[src/rtl/uart_cmd_pkg.sv]
// Shared constants, state encoding and response helpers for the host command parser.
package uart_cmd_pkg;

  localparam logic [7:0] SYNC_BYTE   = 8'hA5;
  localparam logic [7:0] ACK_BYTE    = 8'h5A;
  localparam logic [7:0] NAK_BYTE    = 8'hEE;
  localparam logic [7:0] OP_WRITE    = 8'h01;
  localparam logic [7:0] OP_READ     = 8'h02;
  localparam logic [7:0] NAK_CSUM    = 8'h01;
  localparam logic [7:0] NAK_OP      = 8'h02;
  localparam logic [7:0] NAK_TIMEOUT = 8'h03;

  localparam int         FRAME_LEN   = 8;
  // Byte index (counted after the sync byte) that carries the checksum.
  localparam logic [2:0] CSUM_IDX    = 3'(FRAME_LEN - 2);

  typedef enum logic [1:0] {
    ST_IDLE,
    ST_RECV,
    ST_EXEC,
    ST_RESP
  } state_e;

  typedef struct packed {
    logic [2:0]  count;
    logic [39:0] payload;
  } resp_t;

  function automatic resp_t nak_resp(input logic [7:0] code);
    resp_t r;
    r.count   = 3'd2;
    r.payload = {24'h0, code, NAK_BYTE};
    return r;
  endfunction

  function automatic resp_t ack_resp(input logic is_read, input logic [31:0] rdata);
    resp_t r;
    r.count   = is_read ? 3'd5 : 3'd1;
    r.payload = {(is_read ? rdata : 32'h0), ACK_BYTE};
    return r;
  endfunction

endpackage

[src/rtl/uart_cmd_parser_resp_ser.sv]
// Response serializer: sends 1..5 payload bytes, LSB first, over a valid/ready handshake.
module uart_resp_ser
  import uart_cmd_pkg::*;
(
  input  logic        clk,
  input  logic        rst_n,
  input  logic        load,
  input  logic [2:0]  count,
  input  logic [39:0] payload,
  input  logic        tx_ready,
  output logic [7:0]  tx_data,
  output logic        tx_valid,
  output logic        done
);

  logic [7:0]  tx_data_q, tx_data_d;
  logic        tx_valid_q, tx_valid_d;
  logic [31:0] rest_q, rest_d;
  logic [2:0]  left_q, left_d;
  logic        xfer;

  assign xfer     = tx_valid_q && tx_ready;
  assign done     = xfer && (left_q == 3'd0);
  assign tx_data  = tx_data_q;
  assign tx_valid = tx_valid_q;

  always_comb begin
    tx_data_d  = tx_data_q;
    tx_valid_d = tx_valid_q;
    rest_d     = rest_q;
    left_d     = left_q;
    if (load) begin
      tx_valid_d = 1'b1;
      tx_data_d  = payload[7:0];
      rest_d     = payload[39:8];
      left_d     = count - 3'd1;
    end else if (xfer) begin
      if (left_q == 3'd0) begin
        tx_valid_d = 1'b0;
        tx_data_d  = 8'h00;
      end else begin
        tx_data_d = rest_q[7:0];
        rest_d    = {8'h00, rest_q[31:8]};
        left_d    = left_q - 3'd1;
      end
    end
  end

  always_ff @(posedge clk or negedge rst_n) begin
    if (!rst_n) begin
      tx_data_q  <= 8'h00;
      tx_valid_q <= 1'b0;
      rest_q     <= 32'h0;
      left_q     <= 3'd0;
    end else begin
      tx_data_q  <= tx_data_d;
      tx_valid_q <= tx_valid_d;
      rest_q     <= rest_d;
      left_q     <= left_d;
    end
  end

endmodule

[src/rtl/uart_cmd_parser.sv]
// Host command front end: decodes 8-byte UART frames into single register-bus
// reads/writes and returns ACK, NAK or read data.
module uart_cmd_parser
  import uart_cmd_pkg::*;
#(
  parameter int unsigned FCLK_HZ     = 100_000_000,
  parameter int unsigned GAP_TIMEOUT = FCLK_HZ / 100,
  parameter int unsigned BUS_TIMEOUT = 1024
) (
  input  logic        CLK,
  input  logic        rst_n,
  input  logic [7:0]  rx_data,
  input  logic        rx_valid,
  output logic [7:0]  tx_data,
  output logic        tx_valid,
  input  logic        tx_ready,
  output logic [7:0]  bus_addr,
  output logic [31:0] bus_wdata,
  output logic        bus_we,
  output logic        bus_re,
  input  logic [31:0] bus_rdata,
  input  logic        bus_ack
);

  localparam int GAP_W = $clog2(GAP_TIMEOUT + 1);
  localparam int BUS_W = $clog2(BUS_TIMEOUT + 1);

  state_e      state_q, state_d;
  logic [2:0]  idx_q, idx_d;
  logic [7:0]  xor_q, xor_d;
  logic [GAP_W-1:0] gap_q, gap_d;
  logic [BUS_W-1:0] bus_cnt_q, bus_cnt_d;
  logic        bus_we_q, bus_we_d;
  logic        bus_re_q, bus_re_d;
  logic [7:0]  bus_addr_q, bus_addr_d;
  logic [31:0] bus_wdata_q, bus_wdata_d;
  logic [7:0]  op_q, op_d;
  logic [7:0]  addr_q, addr_d;
  logic [31:0] data_q, data_d;

  logic  frame_end, csum_ok, op_ok, gap_expire, bus_expire;
  logic  ser_load, ser_done;
  resp_t resp;

  assign frame_end  = (state_q == ST_RECV) && rx_valid && (idx_q == CSUM_IDX);
  assign csum_ok    = (rx_data == xor_q);
  assign op_ok      = (op_q == OP_WRITE) || (op_q == OP_READ);
  assign gap_expire = (state_q == ST_RECV) && !rx_valid &&
                      (gap_q == GAP_W'(GAP_TIMEOUT - 1));
  // The ack is still honoured in the last allowed cycle.
  assign bus_expire = (state_q == ST_EXEC) && !bus_ack &&
                      (bus_cnt_q == BUS_W'(BUS_TIMEOUT - 1));

  always_ff @(posedge CLK or negedge rst_n) begin
    if (!rst_n) state_q <= ST_IDLE;
    else        state_q <= state_d;
  end

  always_comb begin
    state_d = state_q;
    unique case (state_q)
      ST_IDLE: if (rx_valid && rx_data == SYNC_BYTE) state_d = ST_RECV;
      ST_RECV: begin
        if (frame_end)       state_d = (csum_ok && op_ok) ? ST_EXEC : ST_RESP;
        else if (gap_expire) state_d = ST_IDLE;
      end
      ST_EXEC: if (bus_ack || bus_expire) state_d = ST_RESP;
      ST_RESP: if (ser_done) state_d = ST_IDLE;
      default: state_d = ST_IDLE;
    endcase
  end

  always_comb begin
    idx_d       = idx_q;
    xor_d       = xor_q;
    op_d        = op_q;
    addr_d      = addr_q;
    data_d      = data_q;
    bus_we_d    = bus_we_q;
    bus_re_d    = bus_re_q;
    bus_addr_d  = bus_addr_q;
    bus_wdata_d = bus_wdata_q;
    ser_load    = 1'b0;
    resp        = '0;

    gap_d     = (state_q == ST_RECV && !rx_valid && !gap_expire) ? gap_q + GAP_W'(1) : '0;
    bus_cnt_d = (state_q == ST_EXEC && !bus_ack && !bus_expire) ? bus_cnt_q + BUS_W'(1) : '0;

    if (state_q == ST_IDLE) begin
      idx_d = 3'd0;
      xor_d = 8'h00;
    end

    if (state_q == ST_RECV && rx_valid) begin
      idx_d = idx_q + 3'd1;
      if (idx_q != CSUM_IDX) xor_d = xor_q ^ rx_data;
      case (idx_q)
        3'd0:    op_d          = rx_data;
        3'd1:    addr_d        = rx_data;
        3'd2:    data_d[7:0]   = rx_data;
        3'd3:    data_d[15:8]  = rx_data;
        3'd4:    data_d[23:16] = rx_data;
        3'd5:    data_d[31:24] = rx_data;
        default: ;
      endcase
    end

    if (frame_end) begin
      if (!csum_ok) begin
        ser_load = 1'b1;
        resp     = nak_resp(NAK_CSUM);
      end else if (!op_ok) begin
        ser_load = 1'b1;
        resp     = nak_resp(NAK_OP);
      end else begin
        bus_we_d    = (op_q == OP_WRITE);
        bus_re_d    = (op_q == OP_READ);
        bus_addr_d  = addr_q;
        bus_wdata_d = data_q;
      end
    end

    if (state_q == ST_EXEC && (bus_ack || bus_expire)) begin
      bus_we_d = 1'b0;
      bus_re_d = 1'b0;
      ser_load = 1'b1;
      resp     = bus_ack ? ack_resp(bus_re_q, bus_rdata) : nak_resp(NAK_TIMEOUT);
    end
  end

  always_ff @(posedge CLK or negedge rst_n) begin
    if (!rst_n) begin
      idx_q       <= 3'd0;
      xor_q       <= 8'h00;
      gap_q       <= '0;
      bus_cnt_q   <= '0;
      bus_we_q    <= 1'b0;
      bus_re_q    <= 1'b0;
      bus_addr_q  <= 8'h00;
      bus_wdata_q <= 32'h0;
    end else begin
      idx_q       <= idx_d;
      xor_q       <= xor_d;
      gap_q       <= gap_d;
      bus_cnt_q   <= bus_cnt_d;
      bus_we_q    <= bus_we_d;
      bus_re_q    <= bus_re_d;
      bus_addr_q  <= bus_addr_d;
      bus_wdata_q <= bus_wdata_d;
    end
  end

  // Frame buffer is pure data; it is always rewritten before it is used.
  always_ff @(posedge CLK) begin
    op_q   <= op_d;
    addr_q <= addr_d;
    data_q <= data_d;
  end

  uart_resp_ser u_ser (
    .clk      (CLK),
    .rst_n    (rst_n),
    .load     (ser_load),
    .count    (resp.count),
    .payload  (resp.payload),
    .tx_ready (tx_ready),
    .tx_data  (tx_data),
    .tx_valid (tx_valid),
    .done     (ser_done)
  );

  assign bus_we    = bus_we_q;
  assign bus_re    = bus_re_q;
  assign bus_addr  = bus_addr_q;
  assign bus_wdata = bus_wdata_q;

endmodule
[config.mk]
export PLATFORM = asap7
export DESIGN_NAME = uart_cmd_parser
export DESIGN_NICKNAME = d
export VERILOG_FILES = /design/src/rtl/uart_cmd_pkg.sv /design/src/rtl/uart_cmd_parser_resp_ser.sv /design/src/rtl/uart_cmd_parser.sv
export SDC_FILE = /design/constraint.sdc
export NUM_CORES = 1
export LEC_CHECK = 0
export ABC_AREA = 1
export BUFFER_PORTS_ARGS = -buffer_cell BUFx2_ASAP7_75t_R
export CORE_MARGIN = 1
export CORE_UTILIZATION = 64
export CORNER = TC
export CTS_CLUSTER_SIZE = 10
export DETAILED_ROUTE_END_ITERATION = 8
export PLACE_DENSITY = 0.88
export SLEW_MARGIN = 5
export SYNTH_ARGS = -nofsm -noshare
export SYNTH_HDL_FRONTEND = slang
export SYNTH_SLANG_ARGS = --single-unit
[constraint.sdc]
# times in ps, capacitances in fF
create_clock -name CLK -period 840 [get_ports CLK]
set_input_delay 168 -clock CLK [delete_from_list [all_inputs] [get_ports CLK]]
set_output_delay 168 -clock CLK [all_outputs]
set_load 1 [all_outputs]
## Word-level counts from Yosys, hierarchy flattened

Index checks and enable logic that the tools add are counted.

- Input port bits: 45
- Output and inout port bits: 51
- Flip-flop bits (word level): 178
- Word-level logic and storage cells: 130

- Bitwise operators: 1
- $add $sub $neg: 5
- Reductions and logical operators: 39
- Equality and inequality tests: 21
- Mux-type cells: 45

Operators by type and width:

| operator | count |
|---|---|
| 32-bit two-way mux | 4 |
| 42-bit two-way mux | 3 |
| 43-bit two-way mux | 2 |
| 8-bit two-way mux | 6 |
| 20-bit by 1-bit adder with 20-bit output (second input constant) | 1 |
| 20-bit equality test (second input constant) | 1 |
| 20-bit two-way mux | 1 |
| 3-bit two-way mux | 6 |
| 1-bit two-way mux | 16 |
| 2-bit AND reduction | 8 |
| 1-bit logical AND | 13 |
| 2-bit nonzero test | 6 |
| 11-bit by 1-bit adder with 11-bit output (second input constant) | 1 |
| 11-bit by 10-bit equality test with 1-bit output (second input constant) | 1 |
| 11-bit two-way mux | 1 |
| 2-bit two-way mux | 5 |
| 3-bit equality test (second input constant) | 3 |
| 8-bit by 1-bit equality test with 1-bit output (second input constant) | 1 |
| 8-bit by 2-bit equality test with 1-bit output (second input constant) | 1 |
| 8-bit equality test | 1 |
| 8-bit equality test (second input constant) | 1 |
| 2-bit case mux with 4 select lines | 1 |
| 8-bit XOR | 1 |
| 3-bit by 2-bit equality test with 1-bit output (second input constant) | 2 |
| 14 further kinds | 25 |

## Longest topological paths before layout

Gate-level depths: netlist of the first run.

- Word-level depth: 8
- Depth in mapped cells: 10
- Gate-level depth less buffers: 10

## Modules after synthesis

A second synthesis of the first run with hierarchy kept.

- Cells, all modules: 947
- Area total of the unflattened synthesis: 133.888 µm²

Modules (own cells, without submodules):

| module | area an instance (µm²) | seq. area each (µm²) | instances | cells each |
|---|---|---|---|---|
| uart_cmd_parser | 100.442 | 46.598 | 1 | 724 |
| uart_resp_ser | 33.447 | 16.680 | 1 | 223 |

## Worst setup path after synthesis of the first run

No wires, ideal clock.

- Kind: input -> register
- Start point: input rx_data[5]
- End point: register u_ser.rest_q[11]
- Path slack: 425.2 ps
- Library setup time: 21.9 ps
- Arrival time: 393.0 ps
- Path buffers: 2
- Required time: 818.1 ps
- Cell stages on the path: 10
- Cell sequence: BUFx4f XNOR2x1 NOR2x1 NAND2x2 OAI21x1 NAND3x2 NOR2x2 BUFx6f AND2x2 AOI21x1

- Word-level cells in the longest chain between the ends: 6
- Elaborated cells between the ends (all ways): 11
- Classes of those cells: 2 x eq/ne; 7 x mux; 2 x reduce/logical

RTL lines:

| item | line | source |
|---|---|---|
| from (decl) | uart_cmd_parser.sv:12 | `input logic [7:0] rx_data,` |
| 8-bit equality test (*) | uart_cmd_parser.sv:46 | `assign csum_ok = (rx_data == xor_q);` |
| 1-bit two-way mux | uart_cmd_parser.sv:109 | `if (!csum_ok) begin` |
| 1-bit two-way mux | uart_cmd_parser.sv:108 | `if (frame_end) begin` |
| 1-bit two-way mux | uart_cmd_parser.sv:123 | `if (state_q == ST_EXEC && (bus_ack \|\| bus_expire)) begin` |
| 2-bit inequality test (no source line) or 2-bit nonzero test (tied branches) | - |  |
| 2-bit AND reduction (no source line) | - |  |
| to (signal assigned) | uart_cmd_parser_resp_ser.sv:58 | `rest_q <= rest_d;` |
| to (decl) | uart_cmd_parser_resp_ser.sv:18 | `logic [31:0] rest_q, rest_d;` |

Every way passes the cells marked *; elsewhere a longest branch is shown, timed or not.
A chain may end at the register's enable or synchronous reset.

## Final worst setup path of the first run

- Start point: input rx_data[4]
- End point: register u_ser.rest_q[5]

Same word-level chain as after synthesis.

==> impl_metrics.tcl, run 1 <==
set metrics [dict create \
    cp.required_ps 900 \
    seq_area_um2 63.28 \
    r2r_end "bus_wdata[31]$_DFFE_PN0P_" \
    core_area_um2 191.1 \
    ir_drop_v 0.002345 \
    wl_per_cell_um 1.844 \
    die-area_um2 253.4 \
    final.fill_count 897 \
    maxCapViolations 0 \
    final_nets 1102 \
    holdWs_ps 57.56 \
    dp_hpwl_um 1520 \
    slowest_delay_ps 103 \
    r2r_slack_ps 367 \
    cts_max_path_buffers 2 \
    place_congestion 0.5608 \
    rsz0062_at_grt "no" \
    h-tree-depth 4 \
    yosysSeqAreaShare 0.5102 \
    yosysWarningCount 1 \
    final_cell_mix "DFFASRHQNx1 (130), TIEHIx1 (130), INVx1 (112)" \
    num_vias 7891 \
    grt_pass1_vias 7202 \
    worst_slew_pin_slew_ps 221.9 \
    setup_viol 0 \
    endpoint_kind "register" \
    port_buffers 95 \
    hold_viol_final 0 \
    antenna_cells 0 \
    synth_fa_ha_area_frac 0 \
    synthCells 852 \
    r2r_cells 9 \
    multi_input_area_um2 51.88 \
    min_path_cells 1 \
    cts_root_buffer "BUFx4" \
    num_io_pins 96 \
    crit_chain "BUFx2, XNOR2x1, NOR2x1, NAND2x2, OAI21x1, NAND3x2, NOR2x2, AND2x2, AOI21x1" \
    setup_ws_ps 350.0 \
    power.total_mw 0.8161 \
    post_cts_resized 0 \
    start_util 0.6490 \
    setup_tns_ps 0 \
    die_h_um 15.92 \
    start_kind "input pin" \
    skew_ps 6.992 \
    cp_max_fo 37 \
    p_per_area_nw_per_um2 5708 \
    grt_pass1_wl_um 3453 \
    die_w_um 15.92 \
    post-cts-setup-buffers 0 \
    arrival_ps 550 \
    wl_um 2161 \
    cpMaxStageDelayCell "NOR2x2" \
    synth_cell_types 41 \
    ys_ff_latch 178 \
    grt_max_degree 70 \
    drive_gt1_frac 0.2159 \
    timing.fmax_mhz 2041 \
    synthSimpleGateAreaFrac 0.2391 \
    critPathBufInv 1 \
    cts_made_buffers 17 \
    fp-row-count 51 \
    cp_top_family "simple AND/OR/NAND/NOR gates" \
    dpl_worst_slack_ps 275.9 \
    avgSynthCellArea_um2 0.1456 \
    power_leakage_nw 104.8 \
    first_pass_iters 4 \
    r2r-start "state_q[0]$_DFFE_PN0P_" \
    synth_compound_area_frac 0.1654 \
    whs_endpoint "gap_q[14]$_DFF_PN0_" \
    first_iter_violations 156 \
    cts.sinks 178 \
    synth_xor_area_frac 0.01375 \
    clock_latency_ps 87 \
    area_growth_pct 15.28 \
    finalMaxSlewViolations 0 \
    period_share 0.5833 \
    clkTransAtPathRegs_ps 19 \
    tritoncts "built" \
    synth_comb_area_leader "simple AND/OR/NAND/NOR gates" \
    grt_overflow 0 \
    netlist_area_um2 124.0 \
    track_usage 0.1059 \
    drcViolationCount 0 \
    period_needed_ps 490.0 \
    slew-limit-headroom 0.3064 \
    crit_type "in -> reg" \
    min_path_type "reg -> reg" \
    vias_per_cell 6.733 \
    utilization 0.7482 \
    hold_path_startpoint "gap_q[14]$_DFF_PN0_" \
    antenna_left 0 \
    cts_hold_buf 0 \
    status "completed" \
]
state kept, by name, summed over array words and instances, names as in the netlist:
register        count
bus_wdata          32
data_q             32
u_ser.rest_q       32
gap_q              20
bus_cnt_q          11
addr_q              8
bus_addr            8
op_q                8
u_ser.tx_data       8
xor_q               8
idx_q               3
u_ser.left_q        3
state_q             2
bus_re              1
bus_we              1
u_ser.tx_valid      1
layout make-up:
cell class	count	share of cell area
Sequential cell	178	0.4426
Multi-Input combinational cell	516	0.3628
Clock buffer	20	0.02855
Clock inverter	12	0.01907
Tap cell	102	0.02080
Timing Repair Buffer	98	0.05038
Tie cell	130	0.03977
Inverter	116	0.03600
cells in the mapped netlist, drive strengths merged:
cell type    n  area (um2)
AND2        39       4.228
AND3        34       3.091
AND4         3      0.3062
AND5         1      0.1166
AO21        95       8.311
AO22         9       1.268
AO221        3      0.4374
AO32         1      0.1166
AOI21       29       3.383
AOI211       1      0.1750
BUF         41       3.674
DFFASRHQN  130       49.28
DFFHQN      48       14.00
INV        116       5.147
NAND2      108       9.564
NAND3        7       1.254
NOR2        82       7.232
NOR3        15       2.406
OA21        42       4.287
OA211        1      0.1166
OAI21       17       1.983
OAI22        3      0.4374
OR2          1     0.08748
OR3         12       1.050
OR4          2      0.2041
OR5          1      0.1166
TIEHI        1     0.04374
XNOR2        8       1.385
XOR2         2      0.3208
kinds of logic (layout without fill, tap and decap cells):
family | after synthesis | count (layout)
buffers and inverters | 157 | 246
xor gates and xnor gates | 10 | 10
DFF | 178 | 178
AOI/OAI and AO/OA | 201 | 201
other | 1 | 130
and+or+nand+nor | 305 | 305
through the flow:
| step | cell area [um2] | instances |
|---|---|---|
| after floorplan | 129.7 | 981 |
| after global placement | 136.2 | 1140 |
| after detailed placement | 136.2 | 1140 |
| after CTS | 143.0 | 1172 |
| after global routing | 143.0 | 1172 |
| final | 143.0 | 1172 |
metal layers:
layer  track usage  wire length (um)  up-vias
M1               -                 -     2985
M2          0.2557               760     4266
M3          0.2090              1054      564
M4         0.03156               280       76
M5         0.02572                66        0
M6               0                 0        0
M7               0                 0        -
worst max path at each step:
stage,cells past startpoint,slack [ps],to,from
floorplan,10,425,u_ser.rest_q[11]$_DFFE_PN0P_,rx_data[5]
global placement,9,280,u_ser.rest_q[7]$_DFFE_PN0P_,rx_data[0]
detailed placement,9,276,u_ser.rest_q[5]$_DFFE_PN0P_,rx_data[4]
CTS,9,361,u_ser.rest_q[5]$_DFFE_PN0P_,rx_data[2]
global route,9,331,u_ser.rest_q[17]$_DFFE_PN0P_,rx_data[2]
finish,9,350,u_ser.rest_q[5]$_DFFE_PN0P_,rx_data[4]
where the power goes:
group          internal, mW  leakage, nW  total (mW)  switching [mW]
registers             0.302         30.7       0.359          0.0563
logic                 0.121         65.9       0.237           0.115
clock network         0.113         8.16       0.221           0.108
total                 0.536          105       0.816           0.280
Note: power is estimated with default switching activity, not from simulation.
==> run 2, diff against run 1 <==
--- a/config.mk
+++ b/config.mk
@@ -8,11 +8,11 @@
 export ABC_AREA = 1
 export BUFFER_PORTS_ARGS = -buffer_cell BUFx2_ASAP7_75t_R
 export CORE_MARGIN = 1
-export CORE_UTILIZATION = 64
+export CORE_UTILIZATION = 54
 export CORNER = TC
 export CTS_CLUSTER_SIZE = 10
 export DETAILED_ROUTE_END_ITERATION = 8
-export PLACE_DENSITY = 0.88
+export PLACE_DENSITY = 0.79
 export SLEW_MARGIN = 5
 export SYNTH_ARGS = -nofsm -noshare
 export SYNTH_HDL_FRONTEND = slang
==> constraint.sdc (replaced) <==
# times in ps, capacitances in fF
create_clock -name CLK -period 405 [get_ports CLK]
set_input_delay 81 -clock CLK [delete_from_list [all_inputs] [get_ports CLK]]
set_output_delay 81 -clock CLK [all_outputs]
set_load 1 [all_outputs]
==> run 2 against run 1 <==
Net effect:
- sequential share of layout area decreased by 0.80 points
- hold slack got worse by 48 ps
- first-iteration DRC count increased by 22%
- combinational power increased by 110%
- critical path depth unchanged
- setup slack got worse by 340 ps
- non-clock buffer count increased by 16
- via count decreased by 0.82%
- register-to-register slack got worse by 360 ps
- die area increased by 16%
- design area increased by 1.8%
- global-route usage decreased by 1.5 points
==> impl_metrics.tcl, run 2 (same netlist as run 1, synthesis figures left out) <==
set metrics [dict create \
    status "completed" \
    port_buffers 95 \
    cts.sinks 178 \
    multi_input_area_um2 51.88 \
    antenna_cells 0 \
    cp_max_fo 81 \
    rsz0062_at_grt "no" \
    arrival_ps 459 \
    cpMaxStageDelayCell "DFFASRHQNx1" \
    slowest_delay_ps 75 \
    area_growth_pct 17.41 \
    die_h_um 17.15 \
    core_area_um2 224.5 \
    vias_per_cell 6.543 \
    period_needed_ps 392.8 \
    first_pass_iters 3 \
    critPathBufInv 3 \
    cts_max_path_buffers 2 \
    place_congestion 0.5441 \
    finalMaxSlewViolations 0 \
    crit_chain "INVx3, AND3x4, AND2x2, INVx1, NOR3x1, OAI21x1, BUFx10, NOR2x1, AO21x1" \
    worst_slew_pin_slew_ps 219.8 \
    cp_top_family "simple AND/OR/NAND/NOR gates" \
    grt_max_degree 82 \
    cp.required_ps 471 \
    h-tree-depth 4 \
    power.total_mw 1.703 \
    hold_viol_final 0 \
    first_iter_violations 190 \
    track_usage 0.09049 \
    post_cts_resized 0 \
    utilization 0.6485 \
    clock_latency_ps 86 \
    ir_drop_v 0.004333 \
    die_w_um 17.15 \
    p_per_area_nw_per_um2 11700 \
    power_leakage_nw 108.4 \
    die-area_um2 294.3 \
    slew-limit-headroom 0.3131 \
    antenna_left 0 \
    timing.fmax_mhz 2546 \
    fp-row-count 55 \
    cts_hold_buf 0 \
    seq_area_um2 63.28 \
    grt_pass1_vias 7117 \
    dpl_worst_slack_ps 46.53 \
    clkTransAtPathRegs_ps 19 \
    tritoncts "built" \
    start_kind "register" \
    setup_viol 0 \
    crit_start "state_q[0]$_DFFE_PN0P_" \
    final_cell_mix "DFFASRHQNx1 (130), TIEHIx1 (130), INVx1 (112)" \
    crit_type "reg -> reg" \
    final_nets 1118 \
    num_io_pins 96 \
    start_util 0.5523 \
    endpoint_kind "register" \
    grt_overflow 0 \
    r2r-start "state_q[0]$_DFFE_PN0P_" \
    grt_pass1_wl_um 3506 \
    post-cts-setup-buffers 0 \
    num_vias 7826 \
    setup_ws_ps 12.24 \
    final.fill_count 1145 \
    holdWs_ps 10.03 \
    drcViolationCount 0 \
    drive_gt1_frac 0.2274 \
    period_share 0.9698 \
    skew_ps 6.412 \
    maxCapViolations 0 \
    dp_hpwl_um 1529 \
    cts_made_buffers 17 \
    cts_root_buffer "BUFx4" \
    wl_um 2163 \
    min_path_type "in -> async" \
    setup_tns_ps 0 \
    wl_per_cell_um 1.809 \
]
-- run 2: cell types whose count changed in the layout (fill, tap and decap cells not counted), moves of 3 or more --
cell          change
BUFx3            +11
BUFx6f            +4
CKINVDCx6p67      -3
CKINVDCx8         +3
-- run 2: where the power goes --
part	switching, mW	total (mW)	internal, mW
clock network	0.244	0.473	0.229
registers	0.110	0.736	0.626
logic	0.238	0.494	0.256
total	0.592	1.70	1.11
-- run 2: layer usage --
layer	share of wire	up-vias	wire length [um]	GRT usage
M5	0.021	0	46	0.01926
M3	0.50	378	1081	0.1787
M7	0	-	0	0
M1	-	3016	-	-
M6	0	0	0	0
M4	0.088	64	191	0.02545
M2	0.39	4368	844	0.2208
-- run 2: path summary, 6_finish.rpt --
check | end | slack [ps] | depth (start not counted)
max | bus_wdata[2]$_DFFE_PN0P_ | 12 | 9
min | bus_addr[5]$_DFFE_PN0P_ | 10 | 1
max reg2reg | bus_wdata[2]$_DFFE_PN0P_ | 12 | 9
min reg2reg | gap_q[14]$_DFF_PN0_ | 57 | 1
max in group asynchronous | bus_wdata[7]$_DFFE_PN0P_ | 274 | 2
min in group CLK | u_ser.rest_q[26]$_DFFE_PN0P_ | 15 | 2
-- run 2: metrics by stage --
stage                     cell area (um2)  std cells
after floorplan                     129.7        981
after global placement              138.1       1164
after detailed placement            138.1       1164
after CTS                           145.6       1196
after global routing                145.6       1196
final                               145.6       1196
-- run 2: cell type report --
type,instances,share of cell area
Clock buffer,18,0.02613
Clock inverter,14,0.02513
Multi-Input combinational cell,516,0.3563
Timing Repair Buffer,114,0.06148
Sequential cell,178,0.4346
Inverter,116,0.03535
Tap cell,110,0.02203
Tie cell,130,0.03905
==> run 3, diff against run 2 <==
--- a/config.mk
+++ b/config.mk
@@ -12,7 +12,8 @@
 export CORNER = TC
 export CTS_CLUSTER_SIZE = 10
 export DETAILED_ROUTE_END_ITERATION = 8
-export PLACE_DENSITY = 0.79
+export PLACE_DENSITY = 0.78
+export RECOVER_POWER = 50
 export SLEW_MARGIN = 5
 export SYNTH_ARGS = -nofsm -noshare
 export SYNTH_HDL_FRONTEND = slang
==> run 3 against run 2 <==
Net effect:
- critical path depth stayed put
- design area is 0.24% higher
- power is 1.7% higher
- flip-flop and latch count stayed put
- core utilization is 0.16 points higher
- via count is 0.20% lower
- combinational power hardly changed
- routed wire length is 0.55% higher
- clock skew is 0.82 ps higher
- hold slack better by 5.6 ps
- non-clock buffer count is 1 lower
- global-route usage hardly changed
- critical path type unchanged
- largest cell class unchanged
- largest power group unchanged
==> impl_metrics.tcl, run 3 (same netlist as run 1, synthesis figures left out) <==
set metrics [dict create \
    status "completed" \
    final_cell_mix "DFFASRHQNx1 (130), TIEHIx1 (130), INVx1 (113)" \
    r2r_slack_ps 41 \
    power.total_mw 1.732 \
    crit_type "reg -> reg" \
    cpMaxStageDelayCell "DFFASRHQNx1" \
    worst_slew_pin_slew_ps 225.8 \
    cts.sinks 178 \
    maxCapViolations 0 \
    power_leakage_nw 108.6 \
    timing.fmax_mhz 2749 \
    area_growth_pct 17.69 \
    design_area_um2 146.0 \
    p_per_area_nw_per_um2 11860 \
    wl_per_cell_um 1.820 \
    vias_per_cell 6.536 \
    cp.required_ps 471 \
    die_w_um 17.15 \
    slew-limit-headroom 0.2943 \
    clkTransAtPathRegs_ps 20 \
    endpoint_kind "register" \
    fp-row-count 55 \
    rsz0062_at_grt "no" \
    m2Wirelength_um 854 \
    clock_latency_ps 87 \
    hold_viol_final 0 \
    p_sw_frac 0.3437 \
    drcViolationCount 0 \
    dp_hpwl_um 1520 \
    placed_area_um2 138.1 \
    crit_chain "INVx1, AND3x1, AOI21x1, NAND3x2, BUFx3, INVx1, NAND2x1, NAND2x1, AOI21x1" \
    die_h_um 17.15 \
    first_iter_violations 159 \
    period_needed_ps 363.7 \
    cts_root_buffer "BUFx4" \
    r2r_cells 9 \
    port_buffers 95 \
    start_kind "register" \
    antenna_left 0 \
    cp_max_fo 15 \
    finalMaxSlewViolations 0 \
    cts_max_path_buffers 2 \
    cts_made_buffers 17 \
    m3_length_um 1071 \
    hold_path_startpoint "bus_rdata[2]" \
    setup_tns_ps 0 \
    wl_m4_um 193 \
    path_depth 9 \
    antenna_cells 0 \
    track_usage 0.09082 \
    arrival_ps 430 \
    p_clk_frac 0.288 \
    seqPwrFrac 0.425 \
    period_share 0.8981 \
    ir_drop_v 0.004262 \
    num_io_pins 96 \
    r2r-start "state_q[1]$_DFFE_PN0P_" \
    grt_pass1_vias 7258 \
    grt_pass1_wl_um 3528 \
    tritoncts "built" \
    core_area_um2 224.5 \
    start_util 0.5523 \
    setup_viol 0 \
    final_nets 1117 \
    cts_hold_buf 0 \
    post_cts_resized 0 \
    dp_cells 1163 \
    cp_top_family "buffers and inverters" \
    skew_ps 7.232 \
    critPathBufInv 3 \
    grt_overflow 0 \
    min_path_type "in -> reg" \
    place_congestion 0.5468 \
    die-area_um2 294.3 \
    wl_um 2175 \
    drive_gt1_frac 0.2249 \
    final.fill_count 1154 \
    first_pass_iters 4 \
    switching_power_mw 0.5951 \
    h-tree-depth 4 \
    grt_max_degree 52 \
    num_vias 7810 \
    post-cts-setup-buffers 0 \
    p_int_mw 1.136 \
    holdWs_ps 15.63 \
    slowest_delay_ps 79 \
    min_path_cells 3 \
    final_cell_count_no_fill 1195 \
    p_comb_frac 0.287 \
    crit_start "state_q[1]$_DFFE_PN0P_" \
]
==> run 3: through the flow <==
| step | setup slack, ps | util |
|---|---|---|
| final | 41.28 | 0.6501 |
| after global routing | 24.31 | 0.6501 |
| after CTS | 50.06 | 0.6511 |
| after detailed placement | 32.71 | 0.6151 |
| after global placement | 38.31 | 0.6151 |
| after floorplan | 77.15 | - |
==> run 3: routing by layer <==
| layer | GRT usage | vias up | part of all wire |
|---|---|---|---|
| M1 | - | 3014 | - |
| M2 | 0.2232 | 4331 | 0.39 |
| M3 | 0.1779 | 393 | 0.49 |
| M4 | 0.02282 | 72 | 0.089 |
| M5 | 0.02225 | 0 | 0.026 |
| M6 | 0 | 0 | 0 |
| M7 | 0 | - | 0 |
==> run 3: cell type report <==
class / count / area [um2] / area share
flip-flops and latches: 178 / 63.28 / 0.4335
multi-input cells: 516 / 51.82 / 0.3550
repair buffers: 113 / 8.763 / 0.06003
tie cells: 130 / 5.686 / 0.03896
inverters: 116 / 5.132 / 0.03516
clock buffers: 19 / 4.243 / 0.02907
clock inverters: 13 / 3.835 / 0.02627
well taps: 110 / 3.208 / 0.02198
==> run 3: path summary, 6_finish.rpt <==
| path | to |
|---|---|
| max in group asynchronous | u_ser.rest_q[16]$_DFFE_PN0P_ |
| worst min register to register | gap_q[14]$_DFF_PN0_ |
| min in group asynchronous | bus_wdata[27]$_DFFE_PN0P_ |
| worst max-delay path | u_ser.left_q[2]$_DFFE_PN0P_ |
| worst max register to register | u_ser.left_q[2]$_DFFE_PN0P_ |
| worst min-delay path | u_ser.rest_q[2]$_DFFE_PN0P_ |
==> run 3: power groups by stage <==
stage               sequential [mW]  combinational, mW  clock, mW
floorplan                     0.737              0.439          0
global placement              0.749              0.487          0
CTS                           0.737              0.498      0.503
finish                        0.737              0.496      0.499
global route                  0.745              0.522      0.520
detailed placement            0.748              0.494          0
==> run 3: tightest hold or removal path, cell delays in order <==
cell and delay (ps):
BUFx2 15, NAND2x1 12, AOI21x1 10
